### config.mk
export PLATFORM = ihp-sg13g2
export DESIGN_NAME = unidade_multdiv_flat
export DESIGN_NICKNAME = d
export VERILOG_FILES = /design/src/rtl/unidade_multdiv_if.sv /design/src/rtl/unidade_multdiv.sv /design/src/flat_wrapper.sv
export SDC_FILE = /design/constraint.sdc
export NUM_CORES = 1
export LEC_CHECK = 0
export BUFFER_PORTS_ARGS = -buffer_cell sg13g2_buf_1
export CAP_MARGIN = 20
export CORE_UTILIZATION = 45
export DETAILED_ROUTE_END_ITERATION = 10
export SETUP_SLACK_MARGIN = 0.02
export SKIP_LAST_GASP = 1
export SLEW_MARGIN = 0
export SYNTH_ARGS = -nofsm -noshare
export SYNTH_HDL_FRONTEND = slang
export SYNTH_SLANG_ARGS = --single-unit
### constraint.sdc
create_clock -name clock -period 2.9 [get_ports clock]
set_input_delay 0.29 -clock clock [delete_from_list [all_inputs] [get_ports clock]]
set_output_delay 0.29 -clock clock [all_outputs]
set_load 0.01 [all_outputs]
### src/rtl/unidade_multdiv_if.sv
// Handshake and HI/LO access bundle between the control unit and the
// multiply/divide sequencer.
interface unidade_multdiv_if #(
  parameter int WIDTH = 32
);
  logic             start;
  logic [1:0]       op;
  logic [WIDTH-1:0] in1;
  logic [WIDTH-1:0] in2;
  logic             hi_we;
  logic             lo_we;
  logic [WIDTH-1:0] wdata;
  logic             busy;
  logic             done;
  logic             div_zero;
  logic [WIDTH-1:0] hi;
  logic [WIDTH-1:0] lo;

  modport master (
    output start, op, in1, in2, hi_we, lo_we, wdata,
    input  busy, done, div_zero, hi, lo
  );

  modport slave (
    input  start, op, in1, in2, hi_we, lo_we, wdata,
    output busy, done, div_zero, hi, lo
  );
endinterface

### src/rtl/unidade_multdiv.sv
// Iterative multiply/divide sequencer owning the HI/LO register pair.
//
// state | meaning
// ------+-----------------------------------------------------------------
// IDLE  | waiting for start; services mthi/mtlo writes
// CALC  | one shift-add (mul) or restoring (div) iteration per edge, WIDTH edges
// FIX   | sign correction and HI/LO write, pulses done next cycle
module unidade_multdiv #(
  parameter int WIDTH = 32,
  parameter int CNT_W = 6
) (
  input logic             clock,
  input logic             reset,
  unidade_multdiv_if.slave bus
);

  typedef enum logic [1:0] {IDLE, CALC, FIX} state_t;

  state_t             state, state_nxt;
  logic [CNT_W-1:0]   cnt;
  logic [1:0]         op_q;
  logic               dz_q;
  logic               neg_main;   // sign of product or quotient
  logic               neg_rem;    // sign of remainder
  logic [WIDTH-1:0]   opnd;       // multiplicand or divisor magnitude
  logic [2*WIDTH-1:0] wk;         // {P_hi, P_lo} for mul, {R, Q} for div
  logic [WIDTH-1:0]   hi_q, lo_q;
  logic               done_q, dz_flag_q;

  logic               launch, step, finish;
  logic               launch_dz;
  logic [WIDTH-1:0]   mag1, mag2;

  logic [WIDTH:0]     sum_hi;
  logic [2*WIDTH-1:0] mul_nxt;
  logic [WIDTH:0]     partial;
  logic [WIDTH:0]     diff;
  logic [WIDTH-1:0]   rem_new;
  logic [2*WIDTH-1:0] div_nxt;
  logic [2*WIDTH-1:0] prod_fix;
  logic [WIDTH-1:0]   quo_fix, rem_fix;

  // Signed ops work on magnitudes; 0x80000000 maps onto itself, which is
  // still the right unsigned magnitude.
  assign mag1 = (bus.op[0] && bus.in1[WIDTH-1]) ? -bus.in1 : bus.in1;
  assign mag2 = (bus.op[0] && bus.in2[WIDTH-1]) ? -bus.in2 : bus.in2;
  assign launch_dz = bus.op[1] && (bus.in2 == '0);

  // Shift-add step: the carry out of the upper-half add only lives for the
  // cycle, since the right shift always leaves the top bit clear.
  assign sum_hi  = {1'b0, wk[2*WIDTH-1:WIDTH]} + (wk[0] ? {1'b0, opnd} : '0);
  assign mul_nxt = {sum_hi, wk[WIDTH-1:1]};

  // Restoring step: R < divisor holds, so the WIDTH+1 bit sign of the
  // difference is a reliable borrow.
  assign partial = {wk[2*WIDTH-1:WIDTH], wk[WIDTH-1]};
  assign diff    = partial - {1'b0, opnd};
  assign rem_new = diff[WIDTH] ? partial[WIDTH-1:0] : diff[WIDTH-1:0];
  assign div_nxt = {rem_new, wk[WIDTH-2:0], ~diff[WIDTH]};

  assign prod_fix = neg_main ? -wk : wk;
  assign quo_fix  = neg_main ? -wk[WIDTH-1:0] : wk[WIDTH-1:0];
  assign rem_fix  = neg_rem ? -wk[2*WIDTH-1:WIDTH] : wk[2*WIDTH-1:WIDTH];

  assign bus.busy     = (state != IDLE);
  assign bus.done     = done_q;
  assign bus.div_zero = dz_flag_q;
  assign bus.hi       = hi_q;
  assign bus.lo       = lo_q;

  // State register.
  always_ff @(posedge clock) begin
    if (reset) state <= IDLE;
    else       state <= state_nxt;
  end

  // Next-state and per-state datapath strobes.
  always_comb begin
    state_nxt = state;
    launch    = 1'b0;
    step      = 1'b0;
    finish    = 1'b0;
    case (state)
      IDLE: begin
        if (bus.start) begin
          launch    = 1'b1;
          state_nxt = launch_dz ? FIX : CALC;
        end
      end
      CALC: begin
        step = 1'b1;
        if (cnt == CNT_W'(WIDTH - 1)) state_nxt = FIX;
      end
      FIX: begin
        finish    = 1'b1;
        state_nxt = IDLE;
      end
      default: state_nxt = IDLE;
    endcase
  end

  // Operand latch, iteration datapath, result write and mthi/mtlo.
  always_ff @(posedge clock) begin
    if (reset) begin
      cnt       <= '0;
      op_q      <= '0;
      dz_q      <= 1'b0;
      neg_main  <= 1'b0;
      neg_rem   <= 1'b0;
      opnd      <= '0;
      wk        <= '0;
      hi_q      <= '0;
      lo_q      <= '0;
      done_q    <= 1'b0;
      dz_flag_q <= 1'b0;
    end else begin
      done_q <= finish;
      if (launch) begin
        op_q      <= bus.op;
        dz_q      <= launch_dz;
        neg_main  <= bus.op[0] & (bus.in1[WIDTH-1] ^ bus.in2[WIDTH-1]);
        neg_rem   <= bus.op[0] & bus.in1[WIDTH-1];
        dz_flag_q <= 1'b0;
        cnt       <= '0;
        opnd      <= bus.op[1] ? mag2 : mag1;
        // On divide-by-zero the raw dividend rides in wk until FIX.
        if (launch_dz)      wk <= {{WIDTH{1'b0}}, bus.in1};
        else if (bus.op[1]) wk <= {{WIDTH{1'b0}}, mag1};
        else                wk <= {{WIDTH{1'b0}}, mag2};
      end else if (step) begin
        cnt <= cnt + 1'b1;
        wk  <= op_q[1] ? div_nxt : mul_nxt;
      end else if (finish) begin
        if (dz_q) begin
          hi_q      <= wk[WIDTH-1:0];
          lo_q      <= '1;
          dz_flag_q <= 1'b1;
        end else if (op_q[1]) begin
          hi_q <= rem_fix;
          lo_q <= quo_fix;
        end else begin
          {hi_q, lo_q} <= prod_fix;
        end
      end else if (state == IDLE) begin
        if (bus.hi_we) hi_q <= bus.wdata;
        if (bus.lo_we) lo_q <= bus.wdata;
      end
    end
  end

endmodule

### src/flat_wrapper.sv
// flat-port wrapper written by rule: the top's interface ports become plain ports
module unidade_multdiv_flat 
#(
  parameter int WIDTH = 32,
  parameter int CNT_W = 6
)
  (clock, reset, bus_start, bus_op, bus_in1, bus_in2, bus_hi_we, bus_lo_we, bus_wdata, bus_busy, bus_done, bus_div_zero, bus_hi, bus_lo);
  unidade_multdiv_if #(.WIDTH(WIDTH)) bus_i ();
  input logic clock;
  input logic reset;
  input wire logic [$bits(bus_i.start)-1:0] bus_start;
  input wire logic [$bits(bus_i.op)-1:0] bus_op;
  input wire logic [$bits(bus_i.in1)-1:0] bus_in1;
  input wire logic [$bits(bus_i.in2)-1:0] bus_in2;
  input wire logic [$bits(bus_i.hi_we)-1:0] bus_hi_we;
  input wire logic [$bits(bus_i.lo_we)-1:0] bus_lo_we;
  input wire logic [$bits(bus_i.wdata)-1:0] bus_wdata;
  output wire logic [$bits(bus_i.busy)-1:0] bus_busy;
  output wire logic [$bits(bus_i.done)-1:0] bus_done;
  output wire logic [$bits(bus_i.div_zero)-1:0] bus_div_zero;
  output wire logic [$bits(bus_i.hi)-1:0] bus_hi;
  output wire logic [$bits(bus_i.lo)-1:0] bus_lo;
  assign bus_i.start = bus_start;
  assign bus_i.op = bus_op;
  assign bus_i.in1 = bus_in1;
  assign bus_i.in2 = bus_in2;
  assign bus_i.hi_we = bus_hi_we;
  assign bus_i.lo_we = bus_lo_we;
  assign bus_i.wdata = bus_wdata;
  assign bus_busy = bus_i.busy;
  assign bus_done = bus_i.done;
  assign bus_div_zero = bus_i.div_zero;
  assign bus_hi = bus_i.hi;
  assign bus_lo = bus_i.lo;
  unidade_multdiv #(.WIDTH(WIDTH), .CNT_W(CNT_W)) u_core (.clock(clock), .reset(reset), .bus(bus_i));
endmodule
# ---- Word-level counts from Yosys, hierarchy flattened
# Cells that the tools add are included.
dict set report word_totals {
  register_bits 175
  in_bits 103
  output_inout_bits 67
  wordCells 77
}
dict set report classes {
  addsub 8
  n_eq_ne 5
  mux 31
  n_bitwise 6
  n_reduce_logical 15
}
# operator n
set ops {}
lappend ops {{2-to-1 mux 32 bit} 18}
lappend ops {{2-to-1 mux 64 bit} 5}
lappend ops {{negator 32 bit} 4}
lappend ops {{negator 64 bit} 1}
lappend ops {{adder 32 x 33 -> 33 bit} 1}
lappend ops {{subtractor 33 x 32 -> 33 bit} 1}
lappend ops {{zero test 32 bit} 1}
lappend ops {{nonzero test 2 bit} 5}
lappend ops {{AND reduction 4 bit} 2}
lappend ops {{adder 6 x 1 -> 6 bit (second input constant)} 1}
lappend ops {{equality test 6 x 5 -> 1 bit (second input constant)} 1}
lappend ops {{2-to-1 mux 2 bit} 3}
lappend ops {{2-to-1 mux 1 bit} 4}
lappend ops {{one-hot mux 2 bit (2 select lines)} 1}
lappend ops {{logical AND 1 bit} 3}
lappend ops {{inverter 1 bit} 3}
lappend ops {{AND reduction 3 bit} 1}
lappend ops {{bitwise AND 1 bit} 2}
lappend ops {{equality test 2 x 1 -> 1 bit (second input constant)} 1}
lappend ops {{equality test 2 bit (second input constant)} 1}
lappend ops {{zero test 2 bit} 1}
lappend ops {{!= test 2 x 1 -> 1 bit (second input constant)} 1}
lappend ops {{!= test 2 bit (second input constant)} 1}
lappend ops {{AND reduction 2 bit} 1}
lappend ops {{other kinds (2)} 2}

# ---- Depth between registers and ports, before layout
# Gate-level depths: netlist of the first run.
dict set report depth {
  ltp_word 5
  depth_mapped 21
  ltp_nobuf 13
}

# ---- Least setup slack after synthesis of the first run
# Ideal clock, no wire load.
dict set report synth_path {
  path_type {reg-to-reg}
  startpoint {reg u_core.wk[1]}
  endpoint {reg u_core.hi_q[30] (netlist: u_core.bus.hi[30])}
  setup_ns 0.139
  arrival_ns 2.270
  required_time_ns 2.761
  path_slack_ns 0.491
  path_stages_with_launch 20
  path_buffers 6
  synth_period_minus_slack_ns 2.409
  cell_sequence {dfrbpq_1 buf_8 or4_1 buf_4 nor4_2 nand4_1 or4_1 buf_4 nand3b_1 buf_4 nor3_2 a21o_2 buf_8 and4_1 buf_8 nand2_2 nor4_2 nor2_1 xnor2_1 a221oi_1}
}
dict set report synth_via {
  elab_chain_len 5
}
# element line
set synth_rtl {}
lappend synth_rtl {{from (decl)} unidade_multdiv.sv:26} ;# logic [2*WIDTH-1:0] wk;
lappend synth_rtl {{from (signal assigned)} unidade_multdiv.sv:127} ;# if (launch_dz) wk <= {{WIDTH{1'b0}}, bus.in1};
lappend synth_rtl {{from (signal assigned)} unidade_multdiv.sv:128} ;# else if (bus.op[1]) wk <= {{WIDTH{1'b0}}, mag1};
lappend synth_rtl {{from (signal assigned)} unidade_multdiv.sv:129} ;# else wk <= {{WIDTH{1'b0}}, mag2};
lappend synth_rtl {{negator 64 bit} unidade_multdiv.sv:61} ;# assign prod_fix = neg_main ? -wk : wk;
lappend synth_rtl {{2-to-1 mux 64 bit} unidade_multdiv.sv:61}
lappend synth_rtl {{2-to-1 mux 32 bit} unidade_multdiv.sv:138} ;# end else if (op_q[1]) begin
lappend synth_rtl {{2-to-1 mux 32 bit} unidade_multdiv.sv:134} ;# if (dz_q) begin
lappend synth_rtl {{2-to-1 mux 32 bit} unidade_multdiv.sv:133} ;# end else if (finish) begin
lappend synth_rtl {{to (signal assigned)} unidade_multdiv.sv:135} ;# hi_q <= wk[WIDTH-1:0];
lappend synth_rtl {{to (signal assigned)} unidade_multdiv.sv:139} ;# hi_q <= rem_fix;
lappend synth_rtl {{to (signal assigned)} unidade_multdiv.sv:142} ;# {hi_q, lo_q} <= prod_fix;
lappend synth_rtl {{to (decl)} unidade_multdiv.sv:27} ;# logic [WIDTH-1:0] hi_q, lo_q;
# Every way passes these cells.
# A chain may end at the register's enable or synchronous reset.

# ---- Worst setup path in the final report of the first run
dict set report layout_path {
  startpoint {reg u_core.wk[1]}
  endpoint {reg u_core.hi_q[12] (netlist: u_core.bus.hi[12])}
}
# Same word-level chain as after synthesis.

==> key figures, run 1 <==
Worst setup path
  – Critical-path cell list: or4_1, nor4_2, nand4_1, buf_2, or4_1, nand3b_1, nor3_2, a21o_2, buf_1, and2_1, a21oi_1, xnor2_1, o21ai_1, nand2_1, o21ai_1
  – CP top delay family: simple AND/OR/NAND/NOR gates
  – Buffer and inverter count on the worst path: 2
  – CP Data Arrival Time: 2960 ps
  – Setup crit end kind: register
  – Setup crit start kind: register
  – Critical Path Max Stage Delay: 290 ps
  – Worst path slowest cell: or4_1
  – Crit Path Max Fanout: 8
  – WS Path Type: reg2reg
  – Critical Path RT: 3150 ps

Timing
  – Final worst-path cycle share: 93.3%
  – Max-fanout violation count: 1
  – Min Tclk post-route: 2710 ps
  – Skew final: 11.2 ps
  – Max-slew headroom: 72.7%
  – Worst-margin pin slew: 683 ps
  – # setup viols final: 0
  – Maximum clock rate: 370 MHz
  – Final hold violations: 0
  – RSZ-0062 raised after global routing: yes
  – Fin. max-slew vios: 0
  – Worst setup margin: 195 ps

Die
  – Total core area: 0.0684 mm2
  – Initial Utilization: 45.4%
  – Die area: 0.0886 mm2
  – # IOs: 170
  – Num rows: 69
  – Die Height: 298 um
  – Tap Cells: 0
  – DIE WIDTH: 298 um

Yosys
  – Syn Area/Cell: 12.1 um2
  – Yosys reg bits: 174
  – Compound-cell area share of the yosys netlist: 24.4%
  – Largest family of logic cells by synthesized area: simple AND/OR/NAND/NOR gates
  – Synthesis Warnings: 1
  – Synth top area share: 27.5%
  – Top cells by area, synth: dfrbpq_1 (27%), o21ai_1 (9.2%), xnor2_1 (8.3%), a21oi_1 (7.0%), buf_1 (6.6%)
  – Simple-gate portion of the synthesized area: 25.1%
  – Unique masters post-synth: 35
  – Post-synth top flop: dfrbpq_1
  – Mux share of post-synthesis cell area: 0.994%
  – Syn Std Cell Area: 0.0310 mm2
  – Cell taking the most area after synthesis: dfrbpq_1
  – Seq/Total Area, Yosys: 27.5%
  – XOR/XNOR Fraction of Synth Area: 11.5%
  – Cell count after synthesis: 2,562

Clock tree
  – # H-tree levels: 5
  – Post-CTS setup buffers: 0
  – CTS root buffer: buf_8
  – Worst-Skew Late Latency: 390 ps
  – Clk sinks: 174
  – Clock Tree Buf Depth: 3
  – Cts hold-fix bufs: 0
  – CTS tree: built
  – Resized cells post-CTS: 0
  – Num CTS Buffers: 49
  – Clock-pin slew on the worst setup and hold paths: 30 ps

Pwr
  – Sequential power share: 47.6%
  – Pwr Density: 221 mW/mm2
  – Int Pwr: 5.64 mW
  – Clock Power Share: 33.5%
  – Total Power: 7.61 mW
  – Leakage power: 2240 nW
  – VDD IR max: 0.00702 V
  – Net Sw Power: 1.97 mW
  – Net Sw Frac: 25.9%
  – Combinational fraction of design power: 18.9%

GRT
  – Grt ovf: 0
  – Largest net degree at the start of global routing: 17
  – Initial antenna violation count: 0
  – First-pass GRT wire length: 129 mm
  – Number of global-route vias before repair: 18.2k
  – All-Layer GR Usage: 12.5%

Layout
  – Nets: 2,997
  – Layout Cells excl Fill: 2,906
  – Layout cell share with drive strength beyond 1: 2.55%
  – Area grow syn2layout: 11.2%
  – Multi-input logic area: 0.0192 mm2
  – N_diodes: 0
  – Fillers: 4,167
  – Register area: 0.00852 mm2
  – Final core occ: 50.5%

Drt
  – DRC viols: 0
  – Routed WL per cell: 29.6 um
  – Vias per cell: 6.48
  – Detail Route Antenna Nets: 0
  – Routed vias: 18.8k
  – Routed WL: 85.9 mm
  – Pre-antenna DRT Iters: 5
  – DRT iter0 DRCs: 1,503

Place
  – I/O Buffers: 169
  – Placement Setup Slack: 104 ps
  – DP Cell Count: 2,837
  – Dpl hpwl: 71.2 mm
  – Routability cong.: 0.559

Flow run
  – Max-cap violations: 0

Status
  – Status: finished with violations
  – Failing checks: max-fanout violations

Worst hold path
  – Hold Crit Class: in2reg
[stage by stage]
step           setup TNS, ps  cell area (um2)  hold slack (ps)
2_1_floorplan              0            32300              294
3_3_place_gp               0            32900              292
3_5_place_dp               0            32900              293
4_1_cts                    0            34500             59.9
5_1_grt                -21.9            34500             66.5
6_report                   0            34500              110
[Yosys cell counts (9+ instances only)]
master,n
mux2_1,17
xnor2_1,178
nand2_1,271
a22oi_1,68
or3_1,11
nor2b_1,41
nand4_1,17
buf_1,281
nor2_1,275
o21ai_1,316
nand3_1,38
a221oi_1,89
and2_1,47
dfrbpq_1,174
or2_1,35
a21oi_1,241
or4_1,9
nor3_1,58
and3_1,9
nand2b_1,78
a21o_1,37
inv_1,94
buf_4,13
nand3b_1,15
buf_2,48
xor2_1,68
nor4_1,16
[final cells by class]
cell class,instances,area share (%)
timing repair buffer,454,9.81
tie,174,3.66
sequential,174,24.7
multi-input combinational,1947,55.8
inverter,94,1.48
clock inverter,14,0.221
clock buffer,49,4.36
[state kept, by name (all words and copies together), names as in the netlist]
| register | count |
|---|---|
| u_core.opnd | 32 |
| u_core.bus.hi | 32 |
| u_core.neg_main | 1 |
| u_core.bus.lo | 32 |
| u_core.op_q | 1 |
| u_core.cnt | 6 |
| u_core.bus.done | 1 |
| u_core.bus.div_zero | 1 |
| u_core.state | 2 |
| u_core.wk | 64 |
| u_core.neg_rem | 1 |
| u_core.dz_q | 1 |
[metal layers]
layer	wire length (um)	GRT usage, %	vias up
Metal5	158	0.0309	-
Metal1	-	-	9245
Metal3	39700	20.7	789
Metal2	39900	28.7	8786
Metal4	6090	1.22	19
[power by group through the flow]
stage / combinational (mW) / clock, mW / sequential, mW
floorplan: 1.08 / 0 / 3.53
global placement: 1.39 / 0 / 3.64
detailed placement: 1.41 / 0 / 3.65
CTS: 1.42 / 2.56 / 3.62
global route: 1.58 / 2.68 / 3.64
finish: 1.44 / 2.55 / 3.62
[final timing paths]
check	start	endpoint	slack, ps	cells after the start
setup / recovery	u_core.wk[1]	u_core.bus.hi[12]	190	15
hold / removal	bus_wdata[5]	u_core.bus.hi[5]	110	3
setup reg to reg	u_core.wk[1]	u_core.bus.hi[12]	190	15
hold reg to reg	u_core.bus.hi[4]	u_core.bus.hi[4]	300	2
[worst reg2reg max path: stages (launching register included)]
cell and delay (ps):
dfrbpq_1 240, or4_1 290, nor4_2 220, nand4_1 140
buf_2 110, or4_1 220, nand3b_1 180, nor3_2 150
a21o_2 190, buf_1 190, and2_1 160, a21oi_1 80
xnor2_1 120, o21ai_1 140, nand2_1 80, o21ai_1 50
[cells in the final DEF, fill, tap and decap left out, types with 47 or more instances in the layout]
cell type,instances
a221oi_1,89
nor2_1,275
inv_1,108
nor3_1,58
dfrbpq_1,174
tiehi,174
a21oi_1,241
nand2b_1,78
xnor2_1,178
o21ai_1,316
nand2_1,271
a22oi_1,68
buf_1,439
and2_1,47
xor2_1,68
[logic make-up after synthesis]
family,after synthesis
AND/OR/NAND/NOR,932
AO/OA/AOI/OAI,752
buffers and inverters,440
XOR/XNOR,246
flip-flops,174
multiplexers,17
other,1
No activity file was read; power rests on OpenSTA's default activity.
==> inputs of run 2 (changes only) <==
--- a/config.mk
+++ b/config.mk
@@ -5,7 +5,7 @@
 export SDC_FILE = /design/constraint.sdc
 export NUM_CORES = 1
 export LEC_CHECK = 0
-export BUFFER_PORTS_ARGS = -buffer_cell sg13g2_buf_1
+export BUFFER_PORTS_ARGS = -buffer_cell sg13g2_buf_2
 export CAP_MARGIN = 20
 export CORE_UTILIZATION = 45
 export DETAILED_ROUTE_END_ITERATION = 10
==> run 2 against run 1 <==
Against the previous run:
- the run still ends with max-fanout violations unresolved
- highest routed layer unchanged
- global-route usage increased by 0.10 points
- critical path type unchanged
- clock power about the same
- first-iteration DRC count decreased by 5.2%
- wire length increased by 0.83%
==> key figures, run 2 (same netlist as run 1, synthesis figures left out) <==
Clock tree
  – Clock Tree Buf Depth: 3 (unchanged)
  – Num CTS Buffers: 49 (unchanged)
  – Cts hold-fix bufs: 0 (unchanged)
  – Clock-pin slew on the worst setup and hold paths: 30 ps (about the same)
  – Clk sinks: 174 (unchanged)
  – CTS root buffer: buf_8
  – Worst-Skew Late Latency: 400 ps (about the same)
  – CTS tree: built
  – # H-tree levels: 5 (unchanged)

Worst hold path
  – Hold Crit Class: in2reg
  – Hold depth: 3 (unchanged)
  – Hold Path Origin: bus_wdata[11]
  – Hold EP: u_core.bus.hi[11]

Timing
  – Max-fanout violation count: 1 (unchanged)
  – Final hold violations: 0 (unchanged)
  – Worst-margin pin slew: 567 ps (-116 ps)
  – Fin. max-slew vios: 0 (unchanged)
  – Final worst-path cycle share: 96.4% (+3.1 points)
  – Skew final: 35.2 ps (+24.0 ps)
  – Worst setup margin: 104 ps (-90.4 ps)
  – Setup TNS: 0 ps (unchanged)
  – Max-slew headroom: 77.4% (+4.6 points)
  – Maximum clock rate: 358 MHz (-3.2%)
  – Min Tclk post-route: 2800 ps (+90.4 ps)
  – # setup viols final: 0 (unchanged)

Worst setup path
  – Buffer and inverter count on the worst path: 2 (unchanged)
  – WS Path Type: reg2reg
  – Crit Path Max Fanout: 8 (unchanged)
  – CP top delay family: simple AND/OR/NAND/NOR gates
  – R2R Setup Slk: 100 ps (-90 ps)
  – Setup crit start kind: register
  – Critical-path cell list: or4_1, nor4_2, nand4_1, buf_2, or4_1, nand3b_1, nor3_2, a21o_2, buf_2, and2_1, a21oi_1, xnor2_1, o21ai_1, nand2_1, o21ai_1
  – Critical Path RT: 3160 ps (about the same)
  – R2r endpoint: u_core.bus.hi[12]
  – Critical Path Max Stage Delay: 310 ps (+20 ps)
  – CP Data Arrival Time: 3060 ps (+100 ps)
  – Setup crit end kind: register
  – R2r startpoint: u_core.wk[1]
  – R2R depth: 15 (unchanged)
  – Worst path slowest cell: or4_1

Pwr
  – Total Power: 7.65 mW (+0.45%)
  – Combinational fraction of design power: 19.4% (+0.5 points)
  – Leakage power: 2220 nW (-0.82%)
  – Pwr Density: 219 mW/mm2 (-0.64%)
  – Sequential power share: 47.4% (-0.2 points)
  – Net Sw Frac: 25.8% (-0.10 points)
  – Net Sw Power: 1.97 mW (about the same)
  – Int Pwr: 5.67 mW (+0.58%)
  – VDD IR max: 0.00665 V (-5.3%)
  – Clock Power Share: 33.2% (-0.3 points)

GRT
  – Number of global-route vias before repair: 18.4k (+1.1%)
  – GRT Metal3 Usage: 21.3% (+0.57 points)
  – Initial antenna violation count: 0 (unchanged)
  – Metal4 usage: 0.439% (-0.78 points)
  – GRT Max-Usage Layer: Metal2
  – All-Layer GR Usage: 12.6% (+0.10 points)
  – First-pass GRT wire length: 130 mm (+0.84%)
  – Metal2 Track Usage GR: 29.3% (+0.56 points)
  – Largest net degree at the start of global routing: 17 (unchanged)
  – Grt ovf: 0 (unchanged)

Place
  – Dpl hpwl: 71.4 mm (+0.19%)
  – Routability cong.: 0.556 (-0.41%)
  – Placement Setup Slack: 19.8 ps (-83.7 ps)
  – I/O Buffers: 169 (unchanged)

Layout
  – Max reg flops: 64 (unchanged)
  – Most frequent cells in the layout: o21ai_1 (316), buf_1 (284), nor2_1 (275)
  – Area grow syn2layout: 12.4%
  – N_diodes: 0 (unchanged)
  – Layout cell share with drive strength beyond 1: 8.36% (+5.8 points)
  – Commonest non-fill, non-tap cell in the layout: o21ai_1
  – Biggest register: u_core.wk
  – Fillers: 4,188 (+0.50%)
  – Nets: 3,009 (+0.40%)

Die
  – Num rows: 69 (unchanged)
  – Total core area: 0.0684 mm2 (unchanged)
  – Die Height: 298 um (unchanged)
  – Tap Cells: 0 (unchanged)
  – DIE WIDTH: 298 um (unchanged)
  – # IOs: 170 (unchanged)
  – Initial Utilization: 45.4% (unchanged)
  – Die area: 0.0886 mm2 (unchanged)

Flow run
  – Max-cap violations: 0 (unchanged)

Drt
  – Pre-antenna DRT Iters: 5 (unchanged)
  – Routed WL: 86.6 mm (+0.83%)
  – Vias per cell: 6.46 (-0.33%)
  – Routed WL per cell: 29.7 um (+0.41%)
  – DRT iter0 DRCs: 1,425 (-5.2%)
  – Detail Route Antenna Nets: 0 (unchanged)
  – DRC viols: 0 (unchanged)
  – Routed vias: 18.9k (+0.085%)

Status
  – Status: finished with violations
  – Failing checks: max-fanout violations
run 2: cell types whose count changed in the layout (fill, tap and decap cells not counted):
cell     change
a21oi_1      -1
a21oi_2      +1
and4_1       -1
and4_2       +1
buf_1      -155
buf_2      +168
buf_4        +1
buf_8        -2
nor2b_1      -1
nor2b_2      +1
run 2: tightest hold or removal path: stages:
cell,delay (ps)
buf_2,60
inv_1,50
a221oi_1,70
run 2: how the worst max path moves through the flow:
stage	from	to	slack (ps)	depth (start not counted)
6_report	u_core.wk[1]	u_core.bus.hi[12]	100	15
2_1_floorplan	u_core.wk[1]	u_core.bus.hi[30]	490	19
4_1_cts	u_core.wk[1]	u_core.bus.hi[12]	20	14
3_5_place_dp	u_core.wk[1]	u_core.bus.hi[12]	20	14
3_3_place_gp	u_core.wk[1]	u_core.bus.hi[12]	60	14
5_1_grt	u_core.wk[1]	u_core.bus.hi[30]	-50	14
run 2: layout make-up:
type / instances / area [um2] / share of cell area [%]
Clock buffer: 49 / 1500 / 4.31
Clock inverter: 14 / 76.2 / 0.218
Timing Repair Buffer: 466 / 3750 / 10.8
Inverter: 94 / 512 / 1.47
Sequential cell: 174 / 8520 / 24.4
Tie cell: 174 / 1260 / 3.62
Multi-Input combinational cell: 1947 / 19300 / 55.2
run 2: per-layer routing:
metal   share of wire, %  wire, um  up-vias
Metal1                 -         -     9254
Metal2                47     40500     8786
Metal3                47     40500      801
Metal4               6.3      5490       14
Metal5              0.14       125        -
run 2: power by group through the flow:
stage | clock network [mW] | registers (mW) | logic, mW
floorplan | 0 | 3.53 | 1.08
global placement | 0 | 3.65 | 1.42
detailed placement | 0 | 3.65 | 1.44
CTS | 2.54 | 3.62 | 1.45
global route | 2.66 | 3.64 | 1.63
finish | 2.54 | 3.63 | 1.49
run 2: what timing repair did:
item	CTS	global route
resized for setup	0	4
setup buffers	0	17
endpoints found under the setup margin	0	47
hold endpoints to repair	0	0
run 2: stage by stage:
step                      hold slack [ps]  instances  util, %  instance area, um2
after detailed placement              291       2838     48.5               33200
after global placement                290       2838     48.5               33200
after global routing                 1.70       2918     51.0               34900
after CTS                            64.2       2901     50.8               34700
after floorplan                       294       2735        -               32300
final                                 105       2918     51.0               34900
